`src/rtl/sobel_pkg.sv`:
```
// Shared constants and the beat payload for the Sobel edge-threshold stage.
package sobel_pkg;

  localparam int unsigned IMG_W   = 512;
  localparam int unsigned IMG_H   = 512;
  localparam int unsigned MAG_W   = 11;
  localparam int unsigned PIX_W   = 8;
  localparam int unsigned PIX_MAX = 255;

  typedef struct packed {
    logic [PIX_W-1:0] pix;
    logic             eol;
    logic             eof;
  } edge_beat_t;

endpackage

```
`src/rtl/sobel_skid2.sv`:
```
// Two-entry valid/ready skid buffer on edge_beat_t; head register drives the outputs.
module sobel_skid2
  import sobel_pkg::*;
(
  input  logic       clk,
  input  logic       rst,
  input  logic       in_valid,
  output logic       in_ready,
  input  edge_beat_t in_data,
  output logic       out_valid,
  input  logic       out_ready,
  output edge_beat_t out_data
);

  logic [1:0] occ, occ_n;
  edge_beat_t head, head_n, tail, tail_n;
  logic       push, pop;

  // Next occupancy and entry contents; a full buffer never sees a push.
  always_comb begin
    push   = in_valid && in_ready;
    pop    = out_valid && out_ready;
    occ_n  = occ;
    head_n = head;
    tail_n = tail;
    case (occ)
      2'd0: begin
        if (push) begin
          head_n = in_data;
          occ_n  = 2'd1;
        end
      end
      2'd1: begin
        if (push && pop) begin
          head_n = in_data;
        end else if (push) begin
          tail_n = in_data;
          occ_n  = 2'd2;
        end else if (pop) begin
          occ_n  = 2'd0;
        end
      end
      default: begin
        if (pop) begin
          head_n = tail;
          occ_n  = 2'd1;
        end
      end
    endcase
  end

  always_ff @(posedge clk) begin
    if (rst) begin
      occ       <= 2'd0;
      head      <= '0;
      tail      <= '0;
      out_valid <= 1'b0;
      in_ready  <= 1'b1;
    end else begin
      occ       <= occ_n;
      head      <= head_n;
      tail      <= tail_n;
      out_valid <= (occ_n != 2'd0);
      in_ready  <= (occ_n != 2'd2);
    end
  end

  assign out_data = head;

endmodule

```
`src/rtl/sobel_edge_thresh.sv`:
```
// Thresholds Sobel magnitudes into an 8-bit edge map with row/frame markers.
// Optional per-frame edge counter enabled by defining SOBEL_EDGE_COUNT_EN.
module sobel_edge_thresh #(
  parameter int unsigned COLS  = sobel_pkg::IMG_W - 2,
  parameter int unsigned ROWS  = sobel_pkg::IMG_H - 2,
  parameter int unsigned MAG_W = 11
) (
  input  logic             clk,
  input  logic             rst,
  input  logic             in_valid,
  output logic             in_ready,
  input  logic [MAG_W-1:0] in_mag,
  input  logic [MAG_W-1:0] thresh,
  input  logic             bin_mode,
  output logic             out_valid,
  input  logic             out_ready,
  output logic [7:0]       out_pix,
  output logic             out_eol,
  output logic             out_eof
`ifdef SOBEL_EDGE_COUNT_EN
  ,
  output logic [19:0]      edge_count,
  output logic             edge_count_valid
`endif
);

  import sobel_pkg::*;

  localparam int unsigned CW = $clog2(COLS + 1);
  localparam int unsigned RW = $clog2(ROWS + 1);

  logic [CW-1:0]    col;
  logic [RW-1:0]    row;
  logic [MAG_W-1:0] thr_q;
  logic             bin_q;
  logic             in_fire, last_col, last_row, is_edge;
  logic [PIX_W-1:0] sat;
  edge_beat_t       beat, out_beat;

  assign in_fire  = in_valid && in_ready;
  assign last_col = (col == CW'(COLS - 1));
  assign last_row = (row == RW'(ROWS - 1));
  assign is_edge  = (in_mag >= thr_q);
  assign sat      = (in_mag > MAG_W'(PIX_MAX)) ? PIX_W'(PIX_MAX) : in_mag[PIX_W-1:0];

  always_comb begin
    beat     = '0;
    beat.pix = bin_q ? (is_edge ? '1 : '0) : sat;
    beat.eol = last_col;
    beat.eof = last_col && last_row;
  end

  // Raster position; threshold/mode only reload while idle at frame start.
  always_ff @(posedge clk) begin
    if (rst) begin
      col   <= '0;
      row   <= '0;
      thr_q <= '0;
      bin_q <= 1'b0;
    end else if (in_fire) begin
      if (last_col) begin
        col <= '0;
        row <= last_row ? '0 : row + RW'(1);
      end else begin
        col <= col + CW'(1);
      end
    end else if (col == '0 && row == '0) begin
      thr_q <= thresh;
      bin_q <= bin_mode;
    end
  end

  sobel_skid2 u_skid (
    .clk       (clk),
    .rst       (rst),
    .in_valid  (in_valid),
    .in_ready  (in_ready),
    .in_data   (beat),
    .out_valid (out_valid),
    .out_ready (out_ready),
    .out_data  (out_beat)
  );

  assign out_pix = out_beat.pix;
  assign out_eol = out_beat.eol;
  assign out_eof = out_beat.eof;

`ifdef SOBEL_EDGE_COUNT_EN
  localparam int unsigned EC_W = 20;

  logic [EC_W-1:0] ecnt, ecnt_inc;

  assign ecnt_inc = (is_edge && ecnt != '1) ? ecnt + EC_W'(1) : ecnt;

  // Saturating per-frame edge tally, published with a one-cycle strobe at eof.
  always_ff @(posedge clk) begin
    if (rst) begin
      ecnt             <= '0;
      edge_count       <= '0;
      edge_count_valid <= 1'b0;
    end else begin
      edge_count_valid <= 1'b0;
      if (in_fire) begin
        if (beat.eof) begin
          edge_count       <= ecnt_inc;
          edge_count_valid <= 1'b1;
          ecnt             <= '0;
        end else begin
          ecnt <= ecnt_inc;
        end
      end
    end
  end
`endif

endmodule

```
`config.mk`:
```
export PLATFORM = ihp-sg13g2
export DESIGN_NAME = sobel_edge_thresh
export DESIGN_NICKNAME = d
export VERILOG_FILES = /design/src/rtl/sobel_pkg.sv /design/src/rtl/sobel_skid2.sv /design/src/rtl/sobel_edge_thresh.sv
export SDC_FILE = /design/constraint.sdc
export NUM_CORES = 1
export LEC_CHECK = 0
export CAP_MARGIN = 20
export CORE_MARGIN = 25
export CORE_UTILIZATION = 67
export DETAILED_ROUTE_END_ITERATION = 10
export DONT_BUFFER_PORTS = 1
export PLACE_DENSITY = 0.95
export SYNTH_ARGS = -nofsm -noshare
export SYNTH_HDL_FRONTEND = slang
export SYNTH_SLANG_ARGS = --single-unit
```
`constraint.sdc`:
```
create_clock -name clk -period 1.9 [get_ports clk]
set_input_delay 0.38 -clock clk [delete_from_list [all_inputs] [get_ports clk]]
set_output_delay 0.38 -clock clk [all_outputs]
set_load 0.05 [all_outputs]
```
---- After elaboration in Yosys (flattened, before gate mapping) ----
Index checks and enable logic that the tools add are counted.
word-level totals
  output and inout bits ................... 12
  bits in registers ....................... 54
operators by class
  multiplexer cells ....................... 15
  bitwise logic cells ..................... 2
  $add $sub $neg .......................... 2
  magnitude comparators ................... 2
  eq/ne operators ......................... 6
  reduce and logical (&&, ||, !) cells .... 14
operators with widths
  operator             number
  $mux 10              3
  $mux 8               3
  $pmux 10 s2          1
  $add 9x1->9 const B  2
  $eq 9x9->1 const B   2
  $logic_not 9->1      2
  $mux 9               2
  $ge 11x11->1         1
  $gt 11x8->1 const B  1
  $mux 2               5
  $reduce_and 3->1     2
  $logic_and 1x1->1    5
  $ne 2x2->1 const B   2
  $pmux 2 s2           1
  $reduce_and 2->1     2
  $reduce_bool 3->1    1
  $eq 2x1->1 const B   1
  $logic_not 2->1      1
  $ne 2x1->1 const B   1
  $not 1->1            2
  $reduce_bool 2->1    1

---- Longest topological paths before layout ----
Gate-level depths: netlist of run 1.
  word-level depth ........................ 6
  mapped depth ............................ 7
  depth with buffers taken out ............ 5

---- By module ----
Synthesis of run 1 repeated with hierarchy kept, for this count alone.
unflattened totals
  cells, all modules ...................... 358
  area, all modules ....................... 5630.0 um2
by module, submodules not included
  module             times used  cells each  area each (um2)
  sobel_edge_thresh  1           224         3247.7
  sobel_skid2        1           134         2382.3

---- Worst setup path before layout of run 1 ----
No wires, ideal clock.
  kind .................................... register to register
  start point ............................. register u_skid.in_ready
  end point ............................... register row[8]
  clock period less this slack ............ 1.314 ns
  arrival time ............................ 1.176 ns
  data required time ...................... 1.762 ns
  path slack .............................. 0.586 ns
  stages on the path, launching flop included .. 6
  cell sequence ........................... dfrbpq_1 -> nand3_1 -> nor4_2 -> buf_8 -> nand4_1 -> a221oi_1
between the ends
  word-level cells in the longest chain between the ends .. 2
ends and longest elaborated chain
  what                               RTL line                 text
  start, declared                    sobel_skid2.sv:8         output logic in_ready,
  start signal, assigned             sobel_skid2.sv:64        in_ready <= (occ_n != 2'd2);
  $logic_and 1x1->1                  sobel_edge_thresh.sv:40  assign in_fire = in_valid && in_ready;
  $reduce_and 2->1 (no source line)  --
  end signal, assigned               sobel_edge_thresh.sv:63  row <= last_row ? '0 : row + RW'(1);
  end, declared                      sobel_edge_thresh.sv:33  logic [RW-1:0] row;
No other way between the ends.
A chain may end at the register's enable or synchronous reset.

---- Worst setup path after layout of run 1 ----
  start point ............................. register col[4]
  end point ............................... register row[1]
between the ends
  word-level cells in the longest chain between the ends .. 2
ends and longest elaborated chain
  what                               RTL line                 text
  start, declared                    sobel_edge_thresh.sv:32  logic [CW-1:0] col;
  start signal, assigned             sobel_edge_thresh.sv:65  col <= col + CW'(1);
  $eq 9x9->1                         sobel_edge_thresh.sv:41  assign last_col = (col == CW'(COLS - 1));
  $reduce_and 2->1 (no source line)  --
No other way between the ends.

==> results.tsv, run 1 <==
metric	value	unit
path_clk_slew	0.05	ns
cts_tree	done	
die-area	19290	um^2
wl_per_cell	23.24	um
cp-end-kind	flop	
yosysUniqueCellTypes	31	
synth-xor-area-share	2.742	%
rsz0062_at_grt	no	
setup_viol_count_final	0	
grt_pass1_vias	2256	
taps	0	
core_area	7679	um^2
worstPathArrival	1.61	ns
crit_type	flop to flop	
nets	407	
power_density	404.8	nW/um^2
hpwl	7053	um
drc	0	
pwr-share-comb	9.4	%
cp-start-kind	flop	
cts_hold_buffers	0	
ant_nets	0	
synthFlopType	dfrbpq_1	
route.vias.total	2296	
cts_sinks	54	
drv_fanout	0	
synthMuxAreaShare	6.854	%
fin_skew	0.005086	ns
synth-warning-count	1	
period_share	78.71	%
max_freq	0.6687	GHz
critPathMaxStageDelay	0.34	ns
place_congestion	0.4937	
vias_per_cell	6.042	
p_sw_share	18.31	%
power_frac_seq	73.0	%
synth_compound_area_share	13.12	%
avgSynthCellArea	16.49	um^2
synth_area	5294	um^2
ys_ff_latch	54	
antenna_found_initial	0	
clk_latency	0.23	ns
synth_comb_area_leader	simple AND/OR/NAND/NOR gates	
critPathRequiredTime	2.02	ns
final_cells	380	
die_w	138.9	um
gr-total-overflow	0	
cts_setup_buffers	0	
cts-root-buf	buf_4	
p_switching	427.2	uW
n_antenna_cell	0	
maxCapViolCount	0	
area_delta_synth_final	8.876	%
grt_max_degree	48	
relSlewSlack	81.71	%
port_buffers	0	
p_int	1.906	mW
p_leak	146.0	nW
drt-initial-drc-count	158	
cp_num_buf_inv	1	
worst_slew_pin_slew	0.4586	ns
cts_buffers	9	
outcome	finished, final reports clean	
finalCriticalPeriod	1.495	ns
p_total	2.333	mW
start_util	68.95	%
crit_chain	nand4_1 > nor4_2 > buf_2 > nand2_1 > mux2_1 > nor2b_1	
crit_family	simple AND/OR/NAND/NOR gates	
pwr-share-clk	17.7	%
wl	8831	um
path_max_fanout	8	
pin_count	39	
nFillCells	332	
grt_first_pass_wirelength	14460	um
cts_htree_levels	3	
syn_inst	321	
fp-row-count	23	
firstDrtPassIters	4	
clk_path_buf_depth	2	
dp.cells	369	
max-vdd-ir-drop	2.181	mV
layout-drive-gt1-share	3.421	%
cpMaxStageDelayCell	nor4_2	
synthSimpleGateAreaFrac	22.41	%
grtUsageTotal	6.500	%
cts_resized	0	
tns	0	ns
hp-class	input port to flop	
ys_seq_area_share	49.97	%
maxSlewViolCount	0	
dieHeight	138.9	um
finalHoldViolations	0	
## layer usage
metal,GRT usage (%),vias to the layer above,wire length [um]
Metal3,9.114,68,3628
Metal4,0,2,400
Metal5,0,-,10
Metal1,-,1214,-
Metal2,17.91,1012,4792
## cell type report
| class | count | area (um^2) | share of cell area (%) |
|---|---|---|---|
| clock inverters | 2 | 10.89 | 0.1889 |
| clock buffers | 9 | 130.6 | 2.266 |
| multi-input cells | 229 | 2390 | 41.45 |
| flip-flops and latches | 54 | 2645 | 45.89 |
| inverters | 22 | 119.8 | 2.077 |
| tie cells | 54 | 391.9 | 6.799 |
| repair buffers | 10 | 76.20 | 1.322 |
## cell usage after synthesis (all sizes together) (2+ instances only)
cell type	instances	area (um^2)
a21o	2	25.40
a21oi	29	263.1
a221oi	15	217.7
a22oi	4	43.39
and2	3	27.22
and3	5	63.50
buf	15	132.5
dfrbpq	54	2645
inv	22	119.8
mux2	20	362.9
nand2	12	87.09
nand2b	17	154.2
nand3	7	63.50
nand4	6	65.32
nor2	41	297.6
nor2b	22	199.6
nor3	7	63.50
nor4	6	76.20
o21ai	16	145.2
or2	2	19.96
or4	2	29.03
xnor2	6	87.09
xor2	4	58.06
## worst reg2reg max path: stages, from the launching register on
cell and delay, ns:
dfrbpq_1 0.23, nand4_1 0.26, nor4_2 0.34, buf_2 0.20
nand2_1 0.10, mux2_1 0.15, nor2b_1 0.09
## layout by cell type (no fill, tap or decap), types with 4 or more instances in the layout
cell and instances:
a22oi_1 4, dfrbpq_1 54, buf_1 8, nand3_1 7, xor2_1 4, nor3_1 7
buf_4 9, mux2_1 20, nor4_1 5, and3_1 5, nor2b_1 22, nand2_1 12
a21oi_1 29, nor2_1 41, nand2b_1 17, o21ai_1 16, a221oi_1 15, nand4_1 6
xnor2_1 6, tiehi 54, inv_1 24
## stage by stage
stage               util (%)  cell area, um^2  worst slack, ns  hold slack, ns
detailed placement     73.23             5623           0.3810          0.2969
global route           75.07             5764           0.2731          0.1913
global placement       73.23             5623           0.4265          0.2923
floorplan                  -             5679           0.5857          0.2829
CTS                    75.07             5764           0.4166          0.2024
finish                 75.07             5764           0.4045          0.2015
## kinds of logic (layout without fill, tap and decap cells)
kind of cell | after synthesis | in the layout
compound gates | 66 | 66
xor+xnor | 10 | 10
buf+inv | 37 | 43
flops | 54 | 54
mux | 20 | 20
other cells | 1 | 54
simple gates | 133 | 133
## power by group through the flow
stage          clock, mW  combinational, mW  sequential (mW)
5_1_grt            0.468              0.242             1.71
6_report           0.412              0.219             1.70
2_1_floorplan          0              0.190             1.71
3_5_place_dp           0              0.213             1.73
4_1_cts            0.423              0.215             1.70
3_3_place_gp           0              0.203             1.72
## final timing paths
check | startpoint | end | slack, ns | cells after the start
setup / recovery | col[4]$_SDFFE_PP0P_ | row[1]$_SDFFE_PP0P_ | 0.40 | 6
setup reg to reg | col[4]$_SDFFE_PP0P_ | row[1]$_SDFFE_PP0P_ | 0.40 | 6
hold reg to reg | u_skid.tail[2]$_SDFFE_PP0P_ | u_skid.tail[2]$_SDFFE_PP0P_ | 0.31 | 2
hold / removal | rst | row[6]$_SDFFE_PP0P_ | 0.20 | 1
## flip-flops by register name, summed over array words and instances, names as in the netlist
| register | flops |
|---|---|
| bin_q | 1 |
| u_skid.in_ready | 1 |
| u_skid.tail | 10 |
| col | 9 |
| thr_q | 11 |
| u_skid.out_valid | 1 |
| u_skid.occ | 2 |
| row | 9 |
| u_skid.out_data | 10 |
No activity file was read; power rests on OpenSTA's default activity.
==> run 2: changes to the inputs <==
--- a/config.mk
+++ b/config.mk
@@ -5,12 +5,13 @@
 export SDC_FILE = /design/constraint.sdc
 export NUM_CORES = 1
 export LEC_CHECK = 0
+export ABC_AREA = 1
 export CAP_MARGIN = 20
 export CORE_MARGIN = 25
-export CORE_UTILIZATION = 67
+export CORE_UTILIZATION = 56
 export DETAILED_ROUTE_END_ITERATION = 10
 export DONT_BUFFER_PORTS = 1
-export PLACE_DENSITY = 0.95
+export PLACE_DENSITY = 0.89
 export SYNTH_ARGS = -nofsm -noshare
 export SYNTH_HDL_FRONTEND = slang
 export SYNTH_SLANG_ARGS = --single-unit
==> constraint.sdc (replaced) <==
create_clock -name clk -period 1.25 [get_ports clk]
set_input_delay 0.25 -clock clk [delete_from_list [all_inputs] [get_ports clk]]
set_output_delay 0.25 -clock clk [all_outputs]
set_load 0.05 [all_outputs]
==> run 2 against run 1 <==
Wire length increased by 8.6%. Global-route usage decreased by 0.65 points. Highest routed layer is now Metal4. First-iteration DRC count fell by 23%. Via count grew 9.8%. Utilization down 7.6 points. Final cell count increased by 20%. Worst hold slack got worse by 0.13 ns. Clock skew rose by 0.0044 ns. Clock power up 53%.
==> results.tsv, run 2 <==
metric	value	unit	change
grt_first_pass_wirelength	14750	um	+2.0%
synth-xor-area-share	0.2713	%	-2.5 points
nets	484		+19%
fp-row-count	25		+8.7%
synthFlopType	dfrbpq_1		
hpwl	7335	um	+4.0%
finalCriticalPeriod	1.221	ns	-0.2750 ns
ant_nets	0		unchanged
p_total	3.671	mW	+57%
start_util	58.40	%	-11 points
fin_skew	0.009501	ns	+0.004415 ns
drt-initial-drc-count	121		-23%
maxSlewViolCount	0		unchanged
synthMuxAreaShare	0	%	-6.9 points
ys_ff_latch	54		unchanged
power_density	593.5	nW/um^2	+47%
path_max_fanout	8		unchanged
critPathRequiredTime	1.35	ns	-0.67 ns
area_delta_synth_final	15.60	%	
cts_sinks	54		unchanged
wl	9590	um	+8.6%
drc	0		unchanged
clk_latency	0.23	ns	about the same
path_clk_slew	0.05	ns	about the same
dieHeight	147.8	um	+6.4%
route.vias.total	2521		+9.8%
drv_fanout	0		unchanged
clk_path_buf_depth	2		unchanged
grt_max_degree	23		-52%
core_area	9163	um^2	+19%
setup_viol_count_final	0		unchanged
syn_inst	366		+14%
synth_top_area_share	49.44	%	-0.52 points
cp-start-kind	flop		
final_cell_mix	57 x inv_1, 54 x tiehi, 44 x a21oi_1, 43 x dfrbpq_1, 37 x o21ai_1		
synth_area	5351	um^2	+1.1%
antenna_found_initial	0		unchanged
worst_slew_pin_slew	0.2599	ns	-0.1986 ns
die_w	147.8	um	+6.4%
seqCellArea	2665	um^2	+0.75%
ys_seq_area_share	49.44	%	-0.52 points
synth_comb_area_leader	simple AND/OR/NAND/NOR gates		
synth_area_leaders	dfrbpq_1 49%, a21oi_1 8.0%, o21ai_1 6.3%		
top_register	thr_q		
metal4_length	379	um	-5.3%
multiInputGateArea	2268	um^2	-5.1%
crit_type	flop to flop		
die-area	21830	um^2	+13%
finalHoldViolations	0		unchanged
cts_tree	done		
grtUsageTotal	5.850	%	-0.65 points
dpl_worst_slack	-0.07363	ns	-0.4546 ns
vias_per_cell	5.516		-8.7%
outcome	finished, final reports clean		
final_common_cell	inv_1		
dr_wl_metal3	3953	um	+9.0%
yosysUniqueCellTypes	31		unchanged
wl_metal2	5256	um	+9.7%
largest_register_ffs	11		unchanged
n_antenna_cell	0		unchanged
synth_top_area_cell	dfrbpq_1		
relSlewSlack	89.63	%	+7.9 points
pin_count	39		unchanged
cts_htree_levels	3		unchanged
synth_common_cells	58 x inv_1, 54 x dfrbpq_1, 47 x a21oi_1		
worstPathArrival	1.32	ns	-0.29 ns
rsz0062_at_grt	yes		
max-vdd-ir-drop	4.784	mV	+120%
firstDrtPassIters	4		unchanged
period_share	97.64	%	+19 points
layout-drive-gt1-share	18.16	%	+15 points
yosysMostFrequentCell	inv_1		
synthSimpleGateAreaFrac	23.94	%	+1.5 points
wl_per_cell	20.98	um	-9.7%
taps	0		unchanged
cp-end-kind	flop		
port_buffers	0		unchanged
p_leak	212.1	nW	+45%
avgSynthCellArea	14.62	um^2	-11%
fin_ws	0.02948	ns	-0.3750 ns
cts-root-buf	buf_4		
synth-warning-count	1		unchanged
cts_buffers	9		unchanged
nFillCells	469		+41%
max_freq	0.8193	GHz	+23%
gr-total-overflow	0		unchanged
hp-class	input port to flop		
maxCapViolCount	0		unchanged
synth_compound_area_share	16.58	%	+3.5 points
grt_pass1_vias	2460		+9.0%
place_congestion	0.5023		+1.7%
## run 2: cell count changes in the layout (fill, tap and decap cells not counted), moves of 11 or more
cell      delta
nand2_1     +11
nand2b_1    -12
dfrbpq_1    -11
inv_1       +33
o21ai_1     +21
nand2_2     +22
nor2b_1     -18
a221oi_1    -13
nor2_1      -13
a21oi_1     +15
mux2_1      -20
buf_1       +23
dfrbpq_2    +11
## run 2: worst max-delay path: stages (launching register included)
cell      delay (ns)
dfrbpq_2        0.20
a22oi_1         0.11
nand2_2         0.07
nand2_2         0.04
nand2_2         0.04
nand2_2         0.03
nand2_2         0.04
nand2_2         0.04
nand2_2         0.04
nand2_2         0.03
nand2_2         0.04
nand2_2         0.04
nand2_2         0.08
buf_8           0.10
nand3_1         0.04
nand2_1         0.07
a21oi_1         0.07
## run 2: worst paths after layout
path	startpoint	to	slack [ns]	cells past startpoint
worst min register to register	row[4]$_SDFFE_PP0P_	row[4]$_SDFFE_PP0P_	0.29	2
worst max register to register	thr_q[2]$_SDFFE_PP0P_	u_skid.out_data[3]$_SDFFE_PP0P_	0.03	16
worst min-delay path	rst	u_skid.out_data[9]$_SDFFE_PP0P_	0.07	1
worst max-delay path	thr_q[2]$_SDFFE_PP0P_	u_skid.out_data[3]$_SDFFE_PP0P_	0.03	16
## run 2: cell families after synthesis
kind of cell | count (synthesis)
simple gates | 140
compound gates | 94
buf+inv | 76
flops | 54
xor+xnor | 1
other cells | 1
## run 2: cell type report
| type | instances | share of cell area, % |
|---|---|---|
| Tie cell | 54 | 6.336 |
| Clock inverter | 2 | 0.1760 |
| Inverter | 64 | 6.013 |
| Sequential cell | 54 | 43.09 |
| Clock buffer | 9 | 2.112 |
| Multi-Input combinational cell | 235 | 36.67 |
| Timing Repair Buffer | 39 | 5.603 |
## run 2: power breakdown
part           total (mW)  internal [mW]  switching, mW
combinational       0.426          0.167          0.258
clock               0.630          0.271          0.359
sequential           2.62           2.49          0.130
## run 2: metrics by stage
stage	setup TNS, ns	hold WS (ns)	instances	util (%)	instance area (um^2)
2_1_floorplan	0	0.2644	419	-	5735
6_report	0	0.07443	457	67.51	6185
3_3_place_gp	-0.01235	0.2871	433	63.49	5817
4_1_cts	0	0.07455	447	65.51	6002
3_5_place_dp	-0.3505	0.2801	433	63.49	5817
5_1_grt	-1.142	0.06689	457	67.51	6185
## run 2: layer usage
layer   vias up  track usage [%]  part of all wire (%)
Metal1     1361                -                     -
Metal2     1110            15.41                    55
Metal4        0           0.1057                   4.0
Metal3       50            8.691                    41
Metal5        -                0                     0
## run 2: what timing repair did
action                                  in CTS  in global routing
endpoints found under the setup margin       2                 30
pin swaps                                    2                 14
resized for setup                            5                 27
hold buffers                                 0                  0
hold endpoints to repair                     0                  0
setup buffers                                3                 11
==> run 3: changes to the inputs <==
--- a/config.mk
+++ b/config.mk
@@ -6,11 +6,10 @@
 export NUM_CORES = 1
 export LEC_CHECK = 0
 export ABC_AREA = 1
+export BUFFER_PORTS_ARGS = -buffer_cell sg13g2_buf_2
 export CAP_MARGIN = 20
-export CORE_MARGIN = 25
-export CORE_UTILIZATION = 56
+export CORE_UTILIZATION = 52
 export DETAILED_ROUTE_END_ITERATION = 10
-export DONT_BUFFER_PORTS = 1
 export PLACE_DENSITY = 0.89
 export SYNTH_ARGS = -nofsm -noshare
 export SYNTH_HDL_FRONTEND = slang
==> run 3 against run 2 <==
The run now ends with negative setup slack unresolved. Flip-flop and latch count unchanged. Non-clock buffer count is 45 higher. Fmax down 3.7%. Sequential power fell by 3%. Clock skew is 0.0016 ns lower. Worst setup slack got worse by 0.047 ns. Register-to-register slack lost 0.05 ns. First-iteration DRC count increased by 120%. Die area fell by 15%. Largest cell class unchanged. Largest power group unchanged.
==> results.tsv, run 3 (synthesized netlist as in run 2, its figures left out) <==
metric	value	unit	change
hp-class	input port to flop		
cts_hold_buffers	0		unchanged
taps	0		unchanged
reg2regPathDepth	18		+2
start_util	54.01	%	-4.4 points
clk_latency	0.24	ns	about the same
drt-initial-drc-count	263		+120%
grt_first_pass_wirelength	15060	um	+2.1%
max_freq	0.7888	GHz	-3.7%
clk_path_buf_depth	2		unchanged
cp-end-kind	flop		
cp-start-kind	flop		
min_path_cells	3		+2
violations	negative setup slack		
top_register	thr_q		
pin_count	39		unchanged
max-vdd-ir-drop	6.807	mV	+42%
rsz0062_at_grt	yes		
hpwl	7393	um	+0.79%
fin_ws	-0.01777	ns	-0.04725 ns
relSlewSlack	92.51	%	+2.9 points
grtUsageTotal	7.179	%	+1.3 points
gr-total-overflow	0		unchanged
path_clk_slew	0.05	ns	about the same
maxCapViolCount	0		unchanged
fp-row-count	26		+4.0%
wl	9619	um	+0.30%
stdcell_area	6630	um^2	+7.2%
post-route-util	66.92	%	-0.58 points
route.vias.total	2737		+8.6%
worstPathArrival	1.38	ns	+0.06 ns
cts_tree	done		
port_buffers	38		+38
dieHeight	136.4	um	-7.7%
p_leak	239.8	nW	+13%
nets	529		+9.3%
finalHoldViolations	0		unchanged
area_delta_synth_final	23.91	%	
period_share	101.4	%	+3.8 points
fin_skew	0.007890	ns	-0.001610 ns
setup_viol_count_final	4		+4
place_congestion	0.4779		-4.9%
die_w	136.4	um	-7.7%
antenna_found_initial	0		unchanged
tns	-0.04397	ns	-0.04397 ns
power_density	566.6	nW/um^2	-4.5%
outcome	finished, violations left		
path_max_fanout	8		unchanged
critPathRequiredTime	1.36	ns	about the same
maxSlewViolCount	0		unchanged
cts_sinks	54		unchanged
n_antenna_cell	0		unchanged
vias_per_cell	5.452		-1.2%
drc	0		unchanged
crit_type	flop to flop		
worst_slew_pin_slew	0.1877	ns	-0.07220 ns
wl_per_cell	19.16	um	-8.7%
placed_cell_area	6256	um^2	+7.5%
core_area	9907	um^2	+8.1%
p_total	3.756	mW	+2.3%
final_common_cell	inv_1		
cts_htree_levels	3		unchanged
finalCriticalPeriod	1.268	ns	+0.04725 ns
firstDrtPassIters	4		unchanged
largest_register_ffs	11		unchanged
grt_pass1_vias	2656		+8.0%
cts_buffers	9		unchanged
final_cell_mix	57 x inv_1, 54 x tiehi, 45 x buf_2, 42 x dfrbpq_1, 39 x a21oi_1		
die-area	18620	um^2	-15%
ant_nets	0		unchanged
cts-root-buf	buf_4		
layout-drive-gt1-share	25.50	%	+7.3 points
grt_max_degree	9		-61%
drv_fanout	0		unchanged
## run 3: layer usage
metal	vias to the layer above	routed length (um)	share of wire (%)	track usage [%]
Metal1	1453	-	-	-
Metal3	92	3760	39	10.20
Metal4	0	452	4.7	0.3295
Metal5	-	0	0	0
Metal2	1192	5406	56	19.29
## run 3: cell type report
class	instances	area, um^2
Clock buffer	9	130.6
Fill cell	494	3277
Timing Repair Buffer	84	780.2
Clock inverter	2	10.89
Multi-Input combinational cell	235	2273
Inverter	64	375.6
Tie cell	54	391.9
Sequential cell	54	2667
## run 3: critical path, cell delays in order (launching register included)
cell      delay (ns)
dfrbpq_2        0.21
nor2_2          0.07
nor2_2          0.05
nand2_2         0.04
nand2_2         0.04
nand2_2         0.04
nand2_2         0.05
nand2_2         0.03
nand2_2         0.04
nand2_2         0.04
nand2_2         0.04
nand2_2         0.04
nand2_2         0.05
nand2_2         0.04
nand2_2         0.09
buf_8           0.11
nand3_1         0.04
nand2_1         0.06
a21oi_1         0.07
## run 3: timing repair
action,4_1_cts,5_1_grt
pin swaps,5,11
setup endpoints to repair,15,38
resized for setup,7,29
setup buffers,2,8
## run 3: final timing paths
check	slack [ns]	endpoint	startpoint
setup reg to reg	-0.02	u_skid.out_data[7]$_SDFFE_PP0P_	thr_q[2]$_SDFFE_PP0P_
hold / removal	0.18	thr_q[6]$_SDFFE_PP0P_	thresh[6]
setup / recovery	-0.02	u_skid.out_data[7]$_SDFFE_PP0P_	thr_q[2]$_SDFFE_PP0P_
hold reg to reg	0.31	u_skid.out_data[6]$_SDFFE_PP0P_	u_skid.out_data[6]$_SDFFE_PP0P_
## run 3: through the flow
stage | hold WS (ns) | instances | worst slack (ns)
after floorplan | 0.2644 | 419 | 0.002182
after global placement | 0.2848 | 481 | -0.06665
after detailed placement | 0.2853 | 481 | -0.1875
after CTS | 0.1619 | 494 | -0.01653
after global routing | 0.1518 | 502 | -0.1173
final | 0.1763 | 502 | -0.01777
## run 3: power breakdown
group / internal [mW] / switching (mW)
combinational: 0.231 / 0.361
clock: 0.270 / 0.356
sequential: 2.49 / 0.0525
total: 2.99 / 0.769
